--- src/rtl/onehot_encoder_stream_if.sv ---
// Stream bundle for onehot_encoder_stream: n-bit vector in, m-bit index beats out.
// slave = encoder side, master = environment side.
interface onehot_encoder_stream_if #(
    parameter int m = 3,
    parameter int n = 2**m
);
    logic [n-1:0] recv_msg;
    logic         recv_val;
    logic         recv_rdy;
    logic [m-1:0] send_msg;
    logic         send_last;
    logic         send_val;
    logic         send_rdy;

    modport slave (
        input  recv_msg, recv_val, send_rdy,
        output recv_rdy, send_msg, send_last, send_val
    );

    modport master (
        output recv_msg, recv_val, send_rdy,
        input  recv_rdy, send_msg, send_last, send_val
    );
endinterface

--- src/rtl/onehot_encoder_stream.sv ---
// Streams the index of every set bit of an accepted vector, one index per beat.
// Default order is MSB-first; define ENCODER_LSB_FIRST_EN for LSB-first.
module onehot_encoder_stream #(
    parameter int m = 3,
    parameter int n = 2**m
) (
    input  logic                   clk,
    input  logic                   reset,
    onehot_encoder_stream_if.slave bus
);
    typedef enum logic {IDLE = 1'b0, BUSY = 1'b1} state_t;

    state_t       state_reg, state_next;
    logic [n-1:0] pending_reg, pending_next;
    logic         armed_reg;
    logic [m-1:0] idx;
    logic         single;
    logic         recv_fire;
    logic         send_fire;

    // armed_reg keeps recv_rdy low until the first edge after reset release.
    always_ff @(posedge clk or negedge reset) begin
        if (!reset) begin
            state_reg   <= IDLE;
            pending_reg <= '0;
            armed_reg   <= 1'b0;
        end else begin
            state_reg   <= state_next;
            pending_reg <= pending_next;
            armed_reg   <= 1'b1;
        end
    end

    // Later assignments win, so the scan direction selects the emitted bit.
    always_comb begin
        idx = '0;
`ifdef ENCODER_LSB_FIRST_EN
        for (int i = n - 1; i >= 0; i--) begin
            if (pending_reg[i]) idx = m'(i);
        end
`else
        for (int i = 0; i < n; i++) begin
            if (pending_reg[i]) idx = m'(i);
        end
`endif
    end

    assign single    = (pending_reg & (pending_reg - n'(1))) == '0;
    assign recv_fire = bus.recv_val & bus.recv_rdy;
    assign send_fire = bus.send_val & bus.send_rdy;

    always_comb begin
        state_next   = state_reg;
        pending_next = pending_reg;
        case (state_reg)
            IDLE: begin
                // An all-zero vector is consumed without producing beats.
                if (recv_fire && bus.recv_msg != '0) begin
                    pending_next = bus.recv_msg;
                    state_next   = BUSY;
                end
            end
            BUSY: begin
                if (send_fire) begin
                    pending_next = pending_reg & ~(n'(1) << idx);
                    if (single) state_next = IDLE;
                end
            end
            default: state_next = IDLE;
        endcase
    end

    always_comb begin
        bus.recv_rdy  = 1'b0;
        bus.send_val  = 1'b0;
        bus.send_msg  = '0;
        bus.send_last = 1'b0;
        if (state_reg == IDLE) begin
            bus.recv_rdy = armed_reg;
        end else begin
            bus.send_val  = 1'b1;
            bus.send_msg  = idx;
            bus.send_last = single;
        end
    end
endmodule

--- src/flat_wrapper.sv ---
// flat-port wrapper written by rule: the top's interface ports become plain ports
module onehot_encoder_stream_flat 
#(
    parameter int m = 3,
    parameter int n = 2**m
)
  (clk, reset, bus_recv_msg, bus_recv_val, bus_send_rdy, bus_recv_rdy, bus_send_msg, bus_send_last, bus_send_val);
  onehot_encoder_stream_if #(.m(m), .n(n)) bus_i ();
  input  logic clk;
  input  logic reset;
  input wire logic [$bits(bus_i.recv_msg)-1:0] bus_recv_msg;
  input wire logic [$bits(bus_i.recv_val)-1:0] bus_recv_val;
  input wire logic [$bits(bus_i.send_rdy)-1:0] bus_send_rdy;
  output wire logic [$bits(bus_i.recv_rdy)-1:0] bus_recv_rdy;
  output wire logic [$bits(bus_i.send_msg)-1:0] bus_send_msg;
  output wire logic [$bits(bus_i.send_last)-1:0] bus_send_last;
  output wire logic [$bits(bus_i.send_val)-1:0] bus_send_val;
  assign bus_i.recv_msg = bus_recv_msg;
  assign bus_i.recv_val = bus_recv_val;
  assign bus_i.send_rdy = bus_send_rdy;
  assign bus_recv_rdy = bus_i.recv_rdy;
  assign bus_send_msg = bus_i.send_msg;
  assign bus_send_last = bus_i.send_last;
  assign bus_send_val = bus_i.send_val;
  onehot_encoder_stream #(.m(m), .n(n)) u_core (.clk(clk), .reset(reset), .bus(bus_i));
endmodule
--- config.mk ---
export PLATFORM = ihp-sg13g2
export DESIGN_NAME = onehot_encoder_stream_flat
export DESIGN_NICKNAME = d
export VERILOG_FILES = /design/src/rtl/onehot_encoder_stream_if.sv /design/src/rtl/onehot_encoder_stream.sv /design/src/flat_wrapper.sv
export SDC_FILE = /design/constraint.sdc
export NUM_CORES = 1
export LEC_CHECK = 0
export BUFFER_PORTS_ARGS = -buffer_cell sg13g2_buf_2
export CAP_MARGIN = 10
export CELL_PAD_IN_SITES_DETAIL_PLACEMENT = 0
export CELL_PAD_IN_SITES_GLOBAL_PLACEMENT = 1
export CORE_AREA = 18 18 81 84
export CTS_CLUSTER_SIZE = 5
export DETAILED_ROUTE_END_ITERATION = 6
export DIE_AREA = 0 0 99 102
export PLACE_DENSITY_LB_ADDON = 0.3
export SETUP_SLACK_MARGIN = 0.4
export SLEW_MARGIN = 20
export SYNTH_ARGS = -nofsm -noshare
export SYNTH_HDL_FRONTEND = slang
export SYNTH_SLANG_ARGS = --single-unit
--- constraint.sdc ---
create_clock -name clk -period 1.4 [get_ports clk]
set_input_delay 0.14 -clock clk [delete_from_list [all_inputs] [get_ports clk]]
set_output_delay 0.14 -clock clk [all_outputs]
set_load 0.05 [all_outputs]
### Word level (Yosys, flattened, before mapping)

Cells that the tools add are included.

* memories kept: 0
* word-level logic and storage cells: 35
* memory bits (read-only): 0
* bits in registers: 10
* output and inout port bits: 6
* bits in latches: 0
* input bits: 12
* bits in writable memories: 0

* $add $sub $neg: 1
* equal/unequal tests: 2
* mux-type cells: 18
* $mul: 0
* shifts and indexed selects: 1
* order comparisons: 0
* divide/modulo/power cells: 0
* bitwise logic cells: 6
* reductions and logical operators: 4

Operators by type and width (count)
* 8-bit bitwise AND: 2
* 8-bit two-way mux: 2
* 8-bit case mux with 2 select lines: 1
* 3-bit two-way mux: 5
* 8-bit zero test: 1
* 8-bit inverter: 1
* 8-bit nonzero test: 1
* 1-bit by 3-bit << shifter with 8-bit output, first input constant: 1
* 8-bit by 1-bit subtractor with 8-bit output, second input constant: 1
* 1-bit two-way mux: 7
* 2-bit two-way mux: 2
* 1-bit bitwise AND: 2
* 2-bit by 1-bit inequality test with 1-bit output, second input constant: 1
* 2-bit inequality test, second input constant: 1
* 1-bit case mux with 2 select lines: 1
* 2-bit AND reduction: 1
* 1-bit logical AND: 1
* 1-bit inverter: 1

### Depth between registers and ports, before layout

Gate-level depths: netlist of run 1.

* depth after elaboration: 12
* mapped depth: 6
* mapped depth without buffers: 5

### Worst setup path before layout of run 1

Ideal clock, no wire load.

* path type: reg-to-output
* from: reg u_core.pending_reg[7]
* to: out bus_send_last
* stages on the path, launching flop included: 6
* buffers on the path: 1
* data arrival time: 1181 ps
* slack: 79 ps
* required time: 1260 ps
* path through: dfrbpq_1 > or4_1 > buf_4 > nor4_1 > nor4_1 > nor3_1

* longest elaborated chain between the ends: 4

RTL lines
* from (decl): RTL line onehot_encoder_stream.sv:14 `logic [n-1:0] pending_reg, pending_next;`
* from (signal assigned): RTL line onehot_encoder_stream.sv:29 `pending_reg <= pending_next;`
* 8-bit by 1-bit subtractor with 8-bit output: RTL line onehot_encoder_stream.sv:48 `assign single = (pending_reg & (pending_reg - n'(1))) == '0;`
* 8-bit bitwise AND *: RTL line onehot_encoder_stream.sv:48
* 8-bit zero test *: RTL line onehot_encoder_stream.sv:48
* 1-bit two-way mux *: RTL line onehot_encoder_stream.sv:78 `if (state_reg == IDLE) begin`
* to (decl): RTL line flat_wrapper.sv:16 `output wire logic [$bits(bus_i.send_last)-1:0] bus_send_last;`

Every way passes the cells marked *; elsewhere a longest branch is shown, timed or not.

### Final worst setup path of run 1

* from: reg u_core.pending_reg[4]
* to: out bus_send_last

The elaborated chain is that of the path after synthesis.

==> impl_metrics.env, run 1 <==
export IMPL_antennaDiodeCount=0
export IMPL_grt_ovfl_total=0
export IMPL_instances_no_fill=120
export IMPL_report_final_slew_viol_count=0
export IMPL_min_path_type="in -> reg"
export IMPL_hold_viol=0
export IMPL_syn_inst=78
export IMPL_outcome="complete, no violations"
export IMPL_dp_cells=95
export IMPL_max_freq_mhz=769
export IMPL_clk_path_buf_depth=2
export IMPL_layout_nets=133
export IMPL_clock_latency_ps=170
export IMPL_fin_setup_tns_ps=0
export IMPL_setup_viol=0
export IMPL_cp_start_kind="flop"
export IMPL_htree_levels=1
export IMPL_drv_fanout=0
export IMPL_grt_pass1_vias=711
export IMPL_synth_fp_nets=90
export IMPL_cp_max_fo=4
export IMPL_numCtsBuffers=3
export IMPL_arrival_ps=1160
export IMPL_fin_skew_ps=5.14
export IMPL_clkPwrFrac_pct=6.4
export IMPL_rows=17
export IMPL_numPortBuffers=17
export IMPL_dieArea_sq_um=10100
export IMPL_period_needed_ps=1300
export IMPL_gp_congestion=0.518
export IMPL_cap_violations=0
export IMPL_ys_ff_latch=10
export IMPL_antenna_found_initial=0
export IMPL_grt_pass1_wl_mm=4.48
export IMPL_peakVddDrop_uv=7250
export IMPL_vias_per_cell=5.80
export IMPL_layout_commonest_cell="buf_2"
export IMPL_tightest_slew_ps=249
export IMPL_synth_area_per_cell_sq_um=13.9
export IMPL_num_io_pins=18
export IMPL_grt_max_degree=9
export IMPL_largest_register_ffs=8
export IMPL_post_route_period_util_pct=92.9
export IMPL_most_common_layout_cells="buf_2 (23), buf_1 (17), o21ai_1 (15)"
export IMPL_cts_sinks=10
export IMPL_power_frac_seq_pct=35.4
export IMPL_comb_power_share_pct=58.2
export IMPL_die_x_um=99
export IMPL_endpoint_kind="output pin"
export IMPL_synth_area_top_cells="dfrbpq_1 (45%), o21ai_1 (13%), a21oi_1 (5.9%)"
export IMPL_drc=0
export IMPL_switching_share_pct=39.8
export IMPL_crit_type="reg -> out"
export IMPL_area_growth_syn_to_layout_pct=46.4
export IMPL_die_h_um=102
export IMPL_clkTransAtPathRegs_ps=60
export IMPL_wl_per_cell_um=24.0
export IMPL_grt_usage_pct=4.20
export IMPL_slew_headroom_pct=90.1
export IMPL_intPower_uw=1080
export IMPL_n_fill_cell=268
export IMPL_first_iter_violations=64
export IMPL_tap_cells=0
export IMPL_fin_hold_ws_ps=145
export IMPL_cts_tree="built"
export IMPL_root_buffer="buf_2"
export IMPL_synth_top_area_share_pct=45.2
export IMPL_p_sw_uw=714
export IMPL_num_vias=696
export IMPL_ys_seq_area_share_pct=45.2
export IMPL_drive_gt1_share_pct=43.3
export IMPL_worstPathRequired_ps=1260
export IMPL_firstDrtPassIters=4
export IMPL_rsz0062_at_grt="true"
export IMPL_leakage_uw=0.159
export IMPL_ant_nets=0
export IMPL_synth_cell_types=20
export IMPL_drt_wl_total_mm=2.88
export IMPL_core_sq_um=4010
export IMPL_yosys_warnings=1
export IMPL_yosys_area_top_type="dfrbpq_1"
export IMPL_power_density_nw_per_um2=1130
export IMPL_dp_hpwl_mm=1.99
export IMPL_start_util_pct=27.0
export IMPL_fin_util_pct=39.5
export IMPL_syn_area_sq_um=1080
==> synthesized netlist by cell type <==
cell	n
nand2b_1	2
or4_1	1
nor2_1	4
buf_4	1
nand2_1	7
and2_1	3
nor3_1	3
or2_1	1
inv_1	10
o21ai_1	15
a21oi_1	7
buf_1	1
a22oi_1	2
nand3b_1	1
or3_1	1
nor4_1	5
tiehi	1
dfrbpq_1	10
a221oi_1	1
nor2b_1	2
==> kinds of logic after synthesis <==
| logic type | Yosys count | synth area share [%] |
|---|---|---|
| compound gates | 25 | 21.8 |
| simple gates | 30 | 25.3 |
| flops | 10 | 45.2 |
| buf+inv | 12 | 7.04 |
| other cells | 1 | 0.670 |
==> power by group through the flow <==
stage / Clock (uW) / Sequential (uW) / Combinational (uW)
3_5_place_dp: 0 / 642 / 682
6_report: 114 / 635 / 1040
3_3_place_gp: 0 / 637 / 682
2_1_floorplan: 0 / 641 / 542
4_1_cts: 117 / 628 / 925
5_1_grt: 129 / 646 / 1140
==> worst paths after layout <==
kind / slack (ps) / from / depth (start not counted) / end
max in group asynchronous: 940 / reset / 2 / u_core.pending_reg[0]
min in group asynchronous: 150 / reset / 1 / u_core.pending_reg[1]
hold / removal: 140 / bus_recv_msg[0] / 3 / u_core.pending_reg[0]
hold reg to reg: 330 / u_core.pending_reg[2] / 2 / u_core.pending_reg[2]
setup / recovery: 100 / u_core.pending_reg[4] / 6 / bus_send_last
setup reg to reg: 180 / u_core.pending_reg[4] / 9 / u_core.pending_reg[1]
==> what timing repair did <==
| action | 4_1_cts | 5_1_grt |
|---|---|---|
| resized for setup | 17 | 11 |
| hold endpoints to repair | 0 | 0 |
| setup endpoints to repair | 13 | 12 |
| hold buffers | 0 | 0 |
| pin swaps | 8 | 6 |
| setup buffers | 16 | 5 |
==> stage by stage <==
| step | power, uW | area, sq um | setup WS [ps] |
|---|---|---|---|
| after floorplan | 1180 | 1160 | 302 |
| after global placement | 1320 | 1290 | 297 |
| after detailed placement | 1320 | 1290 | 261 |
| after CTS | 1670 | 1510 | 119 |
| after global routing | 1910 | 1590 | 21.2 |
| final | 1790 | 1590 | 99.7 |
==> worst max-delay path, stage by stage (launching register included) <==
cell,delay [ps]
dfrbpq_2,200
or4_1,250
buf_2,110
nor4_2,110
nor4_2,80
nor3_2,120
buf_8,120
==> metal layers <==
layer / GRT usage, % / routed length (um)
Metal4: 0 / 76
Metal2: 10.4 / 1510
Metal5: 0 / 0
Metal3: 6.73 / 1290
==> layout make-up <==
type	count	area (sq um)	area share, %
multi-input cells	55	599	37.8
flip-flops and latches	10	504	31.8
repair buffers	40	383	24.1
inverters	10	58.1	3.66
clock buffers	4	34.5	2.17
tie cells	1	7.26	0.458
Power figures use the tool's default switching activity.
==> run 2: changes to the inputs <==
--- a/config.mk
+++ b/config.mk
@@ -9,10 +9,10 @@
 export CAP_MARGIN = 10
 export CELL_PAD_IN_SITES_DETAIL_PLACEMENT = 0
 export CELL_PAD_IN_SITES_GLOBAL_PLACEMENT = 1
-export CORE_AREA = 18 18 81 84
+export CORE_AREA = 20 20 83 86
 export CTS_CLUSTER_SIZE = 5
 export DETAILED_ROUTE_END_ITERATION = 6
-export DIE_AREA = 0 0 99 102
+export DIE_AREA = 0 0 103 106
 export PLACE_DENSITY_LB_ADDON = 0.3
 export SETUP_SLACK_MARGIN = 0.4
 export SLEW_MARGIN = 20
==> impl_metrics.env, run 2 (synthesis gave the netlist of run 1 again) <==
export IMPL_outcome="complete, no violations"
export IMPL_min_delay_start="bus_recv_msg[6]"
export IMPL_antennaDiodeCount=0
export IMPL_period_needed_ps=1270
export IMPL_numCtsBuffers=3
export IMPL_gp_congestion=0.548
export IMPL_tap_cells=0
export IMPL_peakVddDrop_uv=7350
export IMPL_htree_levels=1
export IMPL_root_buffer="buf_2"
export IMPL_final_cell_area_sq_um=1550
export IMPL_clk_path_buf_depth=2
export IMPL_vias_per_cell=5.67
export IMPL_reg2reg_from="u_core.pending_reg[4]"
export IMPL_cts_sinks=10
export IMPL_max_freq_mhz=785
export IMPL_tightest_slew_ps=232
export IMPL_most_common_layout_cells="buf_2 (20), o21ai_1 (15), buf_1 (15)"
export IMPL_dieArea_sq_um=10900
export IMPL_area_growth_syn_to_layout_pct=42.9
export IMPL_num_vias=658
export IMPL_clock_latency_ps=170
export IMPL_min_path_type="in -> reg"
export IMPL_clkTransAtPathRegs_ps=60
export IMPL_layout_commonest_cell="buf_2"
export IMPL_power_density_nw_per_um2=1120
export IMPL_n_fill_cell=243
export IMPL_largest_register_ffs=8
export IMPL_fin_setup_tns_ps=0
export IMPL_cp_max_fo=4
export IMPL_drc=0
export IMPL_drive_gt1_share_pct=38.8
export IMPL_core_sq_um=3770
export IMPL_dp_hpwl_mm=1.99
export IMPL_rsz0062_at_grt="true"
export IMPL_grt_max_degree=9
export IMPL_grt_ovfl_total=0
export IMPL_route_metal4_wl_um=22
export IMPL_firstDrtPassIters=3
export IMPL_arrival_ps=1130
export IMPL_post_route_period_util_pct=91.0
export IMPL_rows=16
export IMPL_placed_area_sq_um=1290
export IMPL_endpoint_kind="output pin"
export IMPL_first_iter_violations=66
export IMPL_cp_startpoint="u_core.pending_reg[4]"
export IMPL_worstPathRequired_ps=1260
export IMPL_die_x_um=103
export IMPL_grt_usage_pct=3.37
export IMPL_wl_per_cell_um=22.0
export IMPL_drv_fanout=0
export IMPL_cap_violations=0
export IMPL_hold_viol=0
export IMPL_wl_metal2_mm=1.16
export IMPL_setup_viol=0
export IMPL_drt_wl_total_mm=2.56
export IMPL_antenna_found_initial=0
export IMPL_cts_tree="built"
export IMPL_cp_start_kind="flop"
export IMPL_grt_pass1_wl_mm=3.96
export IMPL_fin_skew_ps=4.82
export IMPL_crit_type="reg -> out"
export IMPL_dr_wl_metal3_mm=1.37
export IMPL_report_final_slew_viol_count=0
export IMPL_ant_nets=0
export IMPL_numPortBuffers=17
export IMPL_num_io_pins=18
export IMPL_layout_nets=129
export IMPL_slew_headroom_pct=90.7
export IMPL_leakage_uw=0.148
export IMPL_die_h_um=106
export IMPL_grt_pass1_vias=702
export IMPL_start_util_pct=28.7
-- run 2: per-layer routing --
metal   part of all wire [%]  track usage [%]
Metal5                     0                0
Metal2                    45             7.03
Metal3                    54             6.48
Metal4                  0.86                0
-- run 2: path summary, 6_finish.rpt --
| path | end | slack (ps) | cells after the start |
|---|---|---|---|
| worst max-delay path | bus_send_last | 130 | 6 |
| worst min-delay path | u_core.pending_reg[6] | 140 | 3 |
| worst max register to register | u_core.pending_reg[0] | 180 | 8 |
| worst min register to register | u_core.pending_reg[2] | 350 | 2 |
| max in group asynchronous | u_core.state_reg | 960 | 2 |
| min in group asynchronous | u_core.pending_reg[1] | 150 | 1 |
-- run 2: timing repair --
item	in CTS	in global routing
pin swaps	6	8
gates resized for setup	14	8
setup buffers	11	6
hold buffers	0	0
setup endpoints to repair	11	10
-- run 2: final cells by class --
cell class              instances  area (sq um)  share of cell area, %
multi-input cells              55           581                   37.5
flip-flops and latches         10           503                   32.5
repair buffers                 36           365                   23.6
inverters                      10          58.1                   3.75
clock buffers                   4          34.5                   2.23
tie cells                       1          7.26                  0.469
-- run 2: critical path: stages, from the launching register on --
cell and delay, ps:
dfrbpq_2 200, or4_1 260, buf_1 100, nor4_2 110, nor4_2 70, nor3_2 120, buf_8 120
-- run 2: stage by stage --
step,hold slack [ps],util [%],std cells,setup WS [ps],power [uW]
6_report,139,41.0,116,126,1730
5_1_grt,139,41.0,116,58.0,1820
4_1_cts,139,38.7,110,133,1600
3_5_place_dp,320,34.3,95,258,1320
3_3_place_gp,317,34.3,95,298,1330
2_1_floorplan,236,-,78,302,1180
-- run 2: report_power, final --
part           switching, uW  internal [uW]  total [uW]
logic                    529            452         981
registers               84.2            549         633
clock network           61.6           50.6         112
total                    675           1050        1730
==> run 3: changes to the inputs <==
--- a/config.mk
+++ b/config.mk
@@ -5,6 +5,7 @@
 export SDC_FILE = /design/constraint.sdc
 export NUM_CORES = 1
 export LEC_CHECK = 0
+export ABC_AREA = 1
 export BUFFER_PORTS_ARGS = -buffer_cell sg13g2_buf_2
 export CAP_MARGIN = 10
 export CELL_PAD_IN_SITES_DETAIL_PLACEMENT = 0
@@ -14,6 +15,7 @@
 export DETAILED_ROUTE_END_ITERATION = 6
 export DIE_AREA = 0 0 103 106
 export PLACE_DENSITY_LB_ADDON = 0.3
+export REMOVE_ABC_BUFFERS = 1
 export SETUP_SLACK_MARGIN = 0.4
 export SLEW_MARGIN = 20
 export SYNTH_ARGS = -nofsm -noshare
==> impl_metrics.env, run 3 <==
export IMPL_outcome="complete, no violations"
export IMPL_dr_wl_metal3_mm=1.12
export IMPL_start_util_pct=33.8
export IMPL_fin_skew_ps=5.04
export IMPL_power_frac_seq_pct=37.2
export IMPL_wl_per_cell_um=19.5
export IMPL_clkTransAtPathRegs_ps=60
export IMPL_synth_cell_types=21
export IMPL_vias_per_cell=5.23
export IMPL_max_freq_mhz=970
export IMPL_largest_register_ffs=8
export IMPL_route_metal4_wl_um=63
export IMPL_power_density_nw_per_um2=1000
export IMPL_antenna_found_initial=0
export IMPL_hold_viol=0
export IMPL_tightest_slew_ps=190
export IMPL_synth_top_area_share_pct=38.4
export IMPL_setup_viol=0
export IMPL_peakVddDrop_uv=7080
export IMPL_period_needed_ps=1030
export IMPL_grt_usage_pct=3.60
export IMPL_n_fill_cell=248
export IMPL_synthFlopType="dfrbpq_1"
export IMPL_rows=16
export IMPL_switching_share_pct=39.8
export IMPL_layout_nets=154
export IMPL_yosys_warnings=1
export IMPL_arrival_ps=890
export IMPL_post_route_period_util_pct=73.6
export IMPL_num_vias=732
export IMPL_area_growth_syn_to_layout_pct=33.6
export IMPL_yosys_area_top_type="dfrbpq_1"
export IMPL_cp_max_fo=3
export IMPL_endpoint_kind="output pin"
export IMPL_die_x_um=103
export IMPL_report_final_slew_viol_count=0
export IMPL_syn_area_sq_um=1280
export IMPL_wl_metal2_mm=1.54
export IMPL_firstDrtPassIters=4
export IMPL_fin_setup_tns_ps=0
export IMPL_cp_start_kind="flop"
export IMPL_synth_area_top_cells="dfrbpq_1 (38%), nand2_1 (13%), nor2_1 (6.3%)"
export IMPL_drive_gt1_share_pct=47.9
export IMPL_grt_max_degree=9
export IMPL_p_sw_uw=679
export IMPL_clock_latency_ps=160
export IMPL_cap_violations=0
export IMPL_tap_cells=0
export IMPL_drc=0
export IMPL_leakage_uw=0.137
export IMPL_core_sq_um=3770
export IMPL_htree_levels=1
export IMPL_worstPathRequired_ps=1260
export IMPL_numPortBuffers=17
export IMPL_cts_sinks=10
export IMPL_ys_seq_area_share_pct=38.4
export IMPL_dieArea_sq_um=10900
export IMPL_root_buffer="buf_2"
export IMPL_layout_commonest_cell="buf_2"
export IMPL_most_common_layout_cells="buf_2 (19), buf_1 (17), nand2_1 (16)"
export IMPL_min_path_type="in -> reg"
export IMPL_rsz0062_at_grt="true"
export IMPL_dp_hpwl_mm=2.05
export IMPL_intPower_uw=1030
export IMPL_clk_path_buf_depth=2
export IMPL_drt_wl_total_mm=2.73
export IMPL_crit_type="reg -> out"
export IMPL_slew_headroom_pct=92.4
export IMPL_comb_power_share_pct=56.8
export IMPL_num_io_pins=18
export IMPL_hold_buffers=0
export IMPL_syn_inst=102
export IMPL_first_iter_violations=23
export IMPL_ant_nets=0
export IMPL_antennaDiodeCount=0
export IMPL_clkPwrFrac_pct=6.0
export IMPL_grt_ovfl_total=0
export IMPL_setup_ws_ps=369
export IMPL_grt_pass1_vias=737
export IMPL_synth_area_per_cell_sq_um=12.5
export IMPL_gp_congestion=0.529
export IMPL_synth_common_cells="nand2_1 (22), nor2_1 (11), dfrbpq_1 (10), inv_1 (10)"
export IMPL_post_place_ws_ps=419
export IMPL_grt_pass1_wl_mm=4.29
export IMPL_synth_most_common_cell="nand2_1"
export IMPL_drv_fanout=0
export IMPL_numCtsBuffers=3
export IMPL_cts_tree="built"
export IMPL_ys_ff_latch=10
export IMPL_die_h_um=106
-- run 3: cell count changes in the layout (fill, tap and decap cells not counted), moves of 3 or more --
cell,previous run,this run
nand3_1,0,3
o21ai_1,15,8
nand2_1,7,16
nor4_2,3,0
nor2_2,1,9
nand2_2,0,13
inv_2,2,7
nor2_1,3,6
-- run 3: metal layers --
layer / vias up / part of all wire (%) / global-route usage [%]
Metal1: 401 / - / -
Metal2: 315 / 56 / 9.20
Metal3: 14 / 41 / 5.73
Metal4: 2 / 2.3 / 0
Metal5: - / 0.29 / 0
-- run 3: path summary, 6_finish.rpt --
check / from / end / slack [ps] / depth (start not counted)
hold / removal: bus_recv_msg[7] / u_core.pending_reg[7] / 160 / 3
min in group asynchronous: reset / u_core.armed_reg / 190 / 1
setup reg to reg: u_core.armed_reg / u_core.pending_reg[6] / 490 / 7
setup / recovery: u_core.pending_reg[4] / bus_send_last / 370 / 7
hold reg to reg: u_core.pending_reg[1] / u_core.pending_reg[1] / 370 / 2
max in group asynchronous: reset / u_core.pending_reg[7] / 960 / 2
-- run 3: cell type report --
| cell class | instances | area (sq um) | share of cell area (%) |
|---|---|---|---|
| inverters | 13 | 83.5 | 4.90 |
| repair buffers | 37 | 363 | 21.3 |
| clock buffers | 3 | 27.2 | 1.60 |
| flip-flops and latches | 10 | 506 | 29.7 |
| multi-input cells | 76 | 717 | 42.1 |
| tie cells | 1 | 7.26 | 0.426 |
-- run 3: stage by stage --
step           power (uW)  cell area (sq um)  hold WS, ps  cells  utilization (%)
2_1_floorplan        1120               1240          237    100                -
3_3_place_gp         1320               1410          303    120             37.5
3_5_place_dp         1310               1410          309    120             37.5
4_1_cts              1550               1580          153    134             42.0
5_1_grt              1820               1700          148    140             45.1
6_report             1710               1700          156    140             45.1
-- run 3: what timing repair did --
action | CTS | global route
setup endpoints to repair | 2 | 9
setup buffers | 11 | 6
gates resized for setup | 18 | 20
pin swaps | 8 | 10
-- run 3: cell families after synthesis --
| group | Yosys count | share of synthesized area [%] |
|---|---|---|
| buffers and inverters | 15 | 8.96 |
| other | 1 | 0.569 |
| DFF | 10 | 38.4 |
| AOI/OAI and AO/OA | 18 | 13.2 |
| and+or+nand+nor | 58 | 38.8 |
-- run 3: power by group through the flow --
stage,Combinational [uW],Clock [uW],Sequential [uW]
final,969,103,635
after global routing,1060,115,649
after CTS,809,106,632
after detailed placement,684,0,623
after global placement,691,0,625
after floorplan,487,0,635
-- run 3: worst max-delay path: stages, from the launching register on --
cell and delay [ps]:
dfrbpq_2 210, nor2_2 90, nand2_2 70, nand2_2 40
nand2_2 50, nor2b_2 70, and2_2 120, buf_8 90
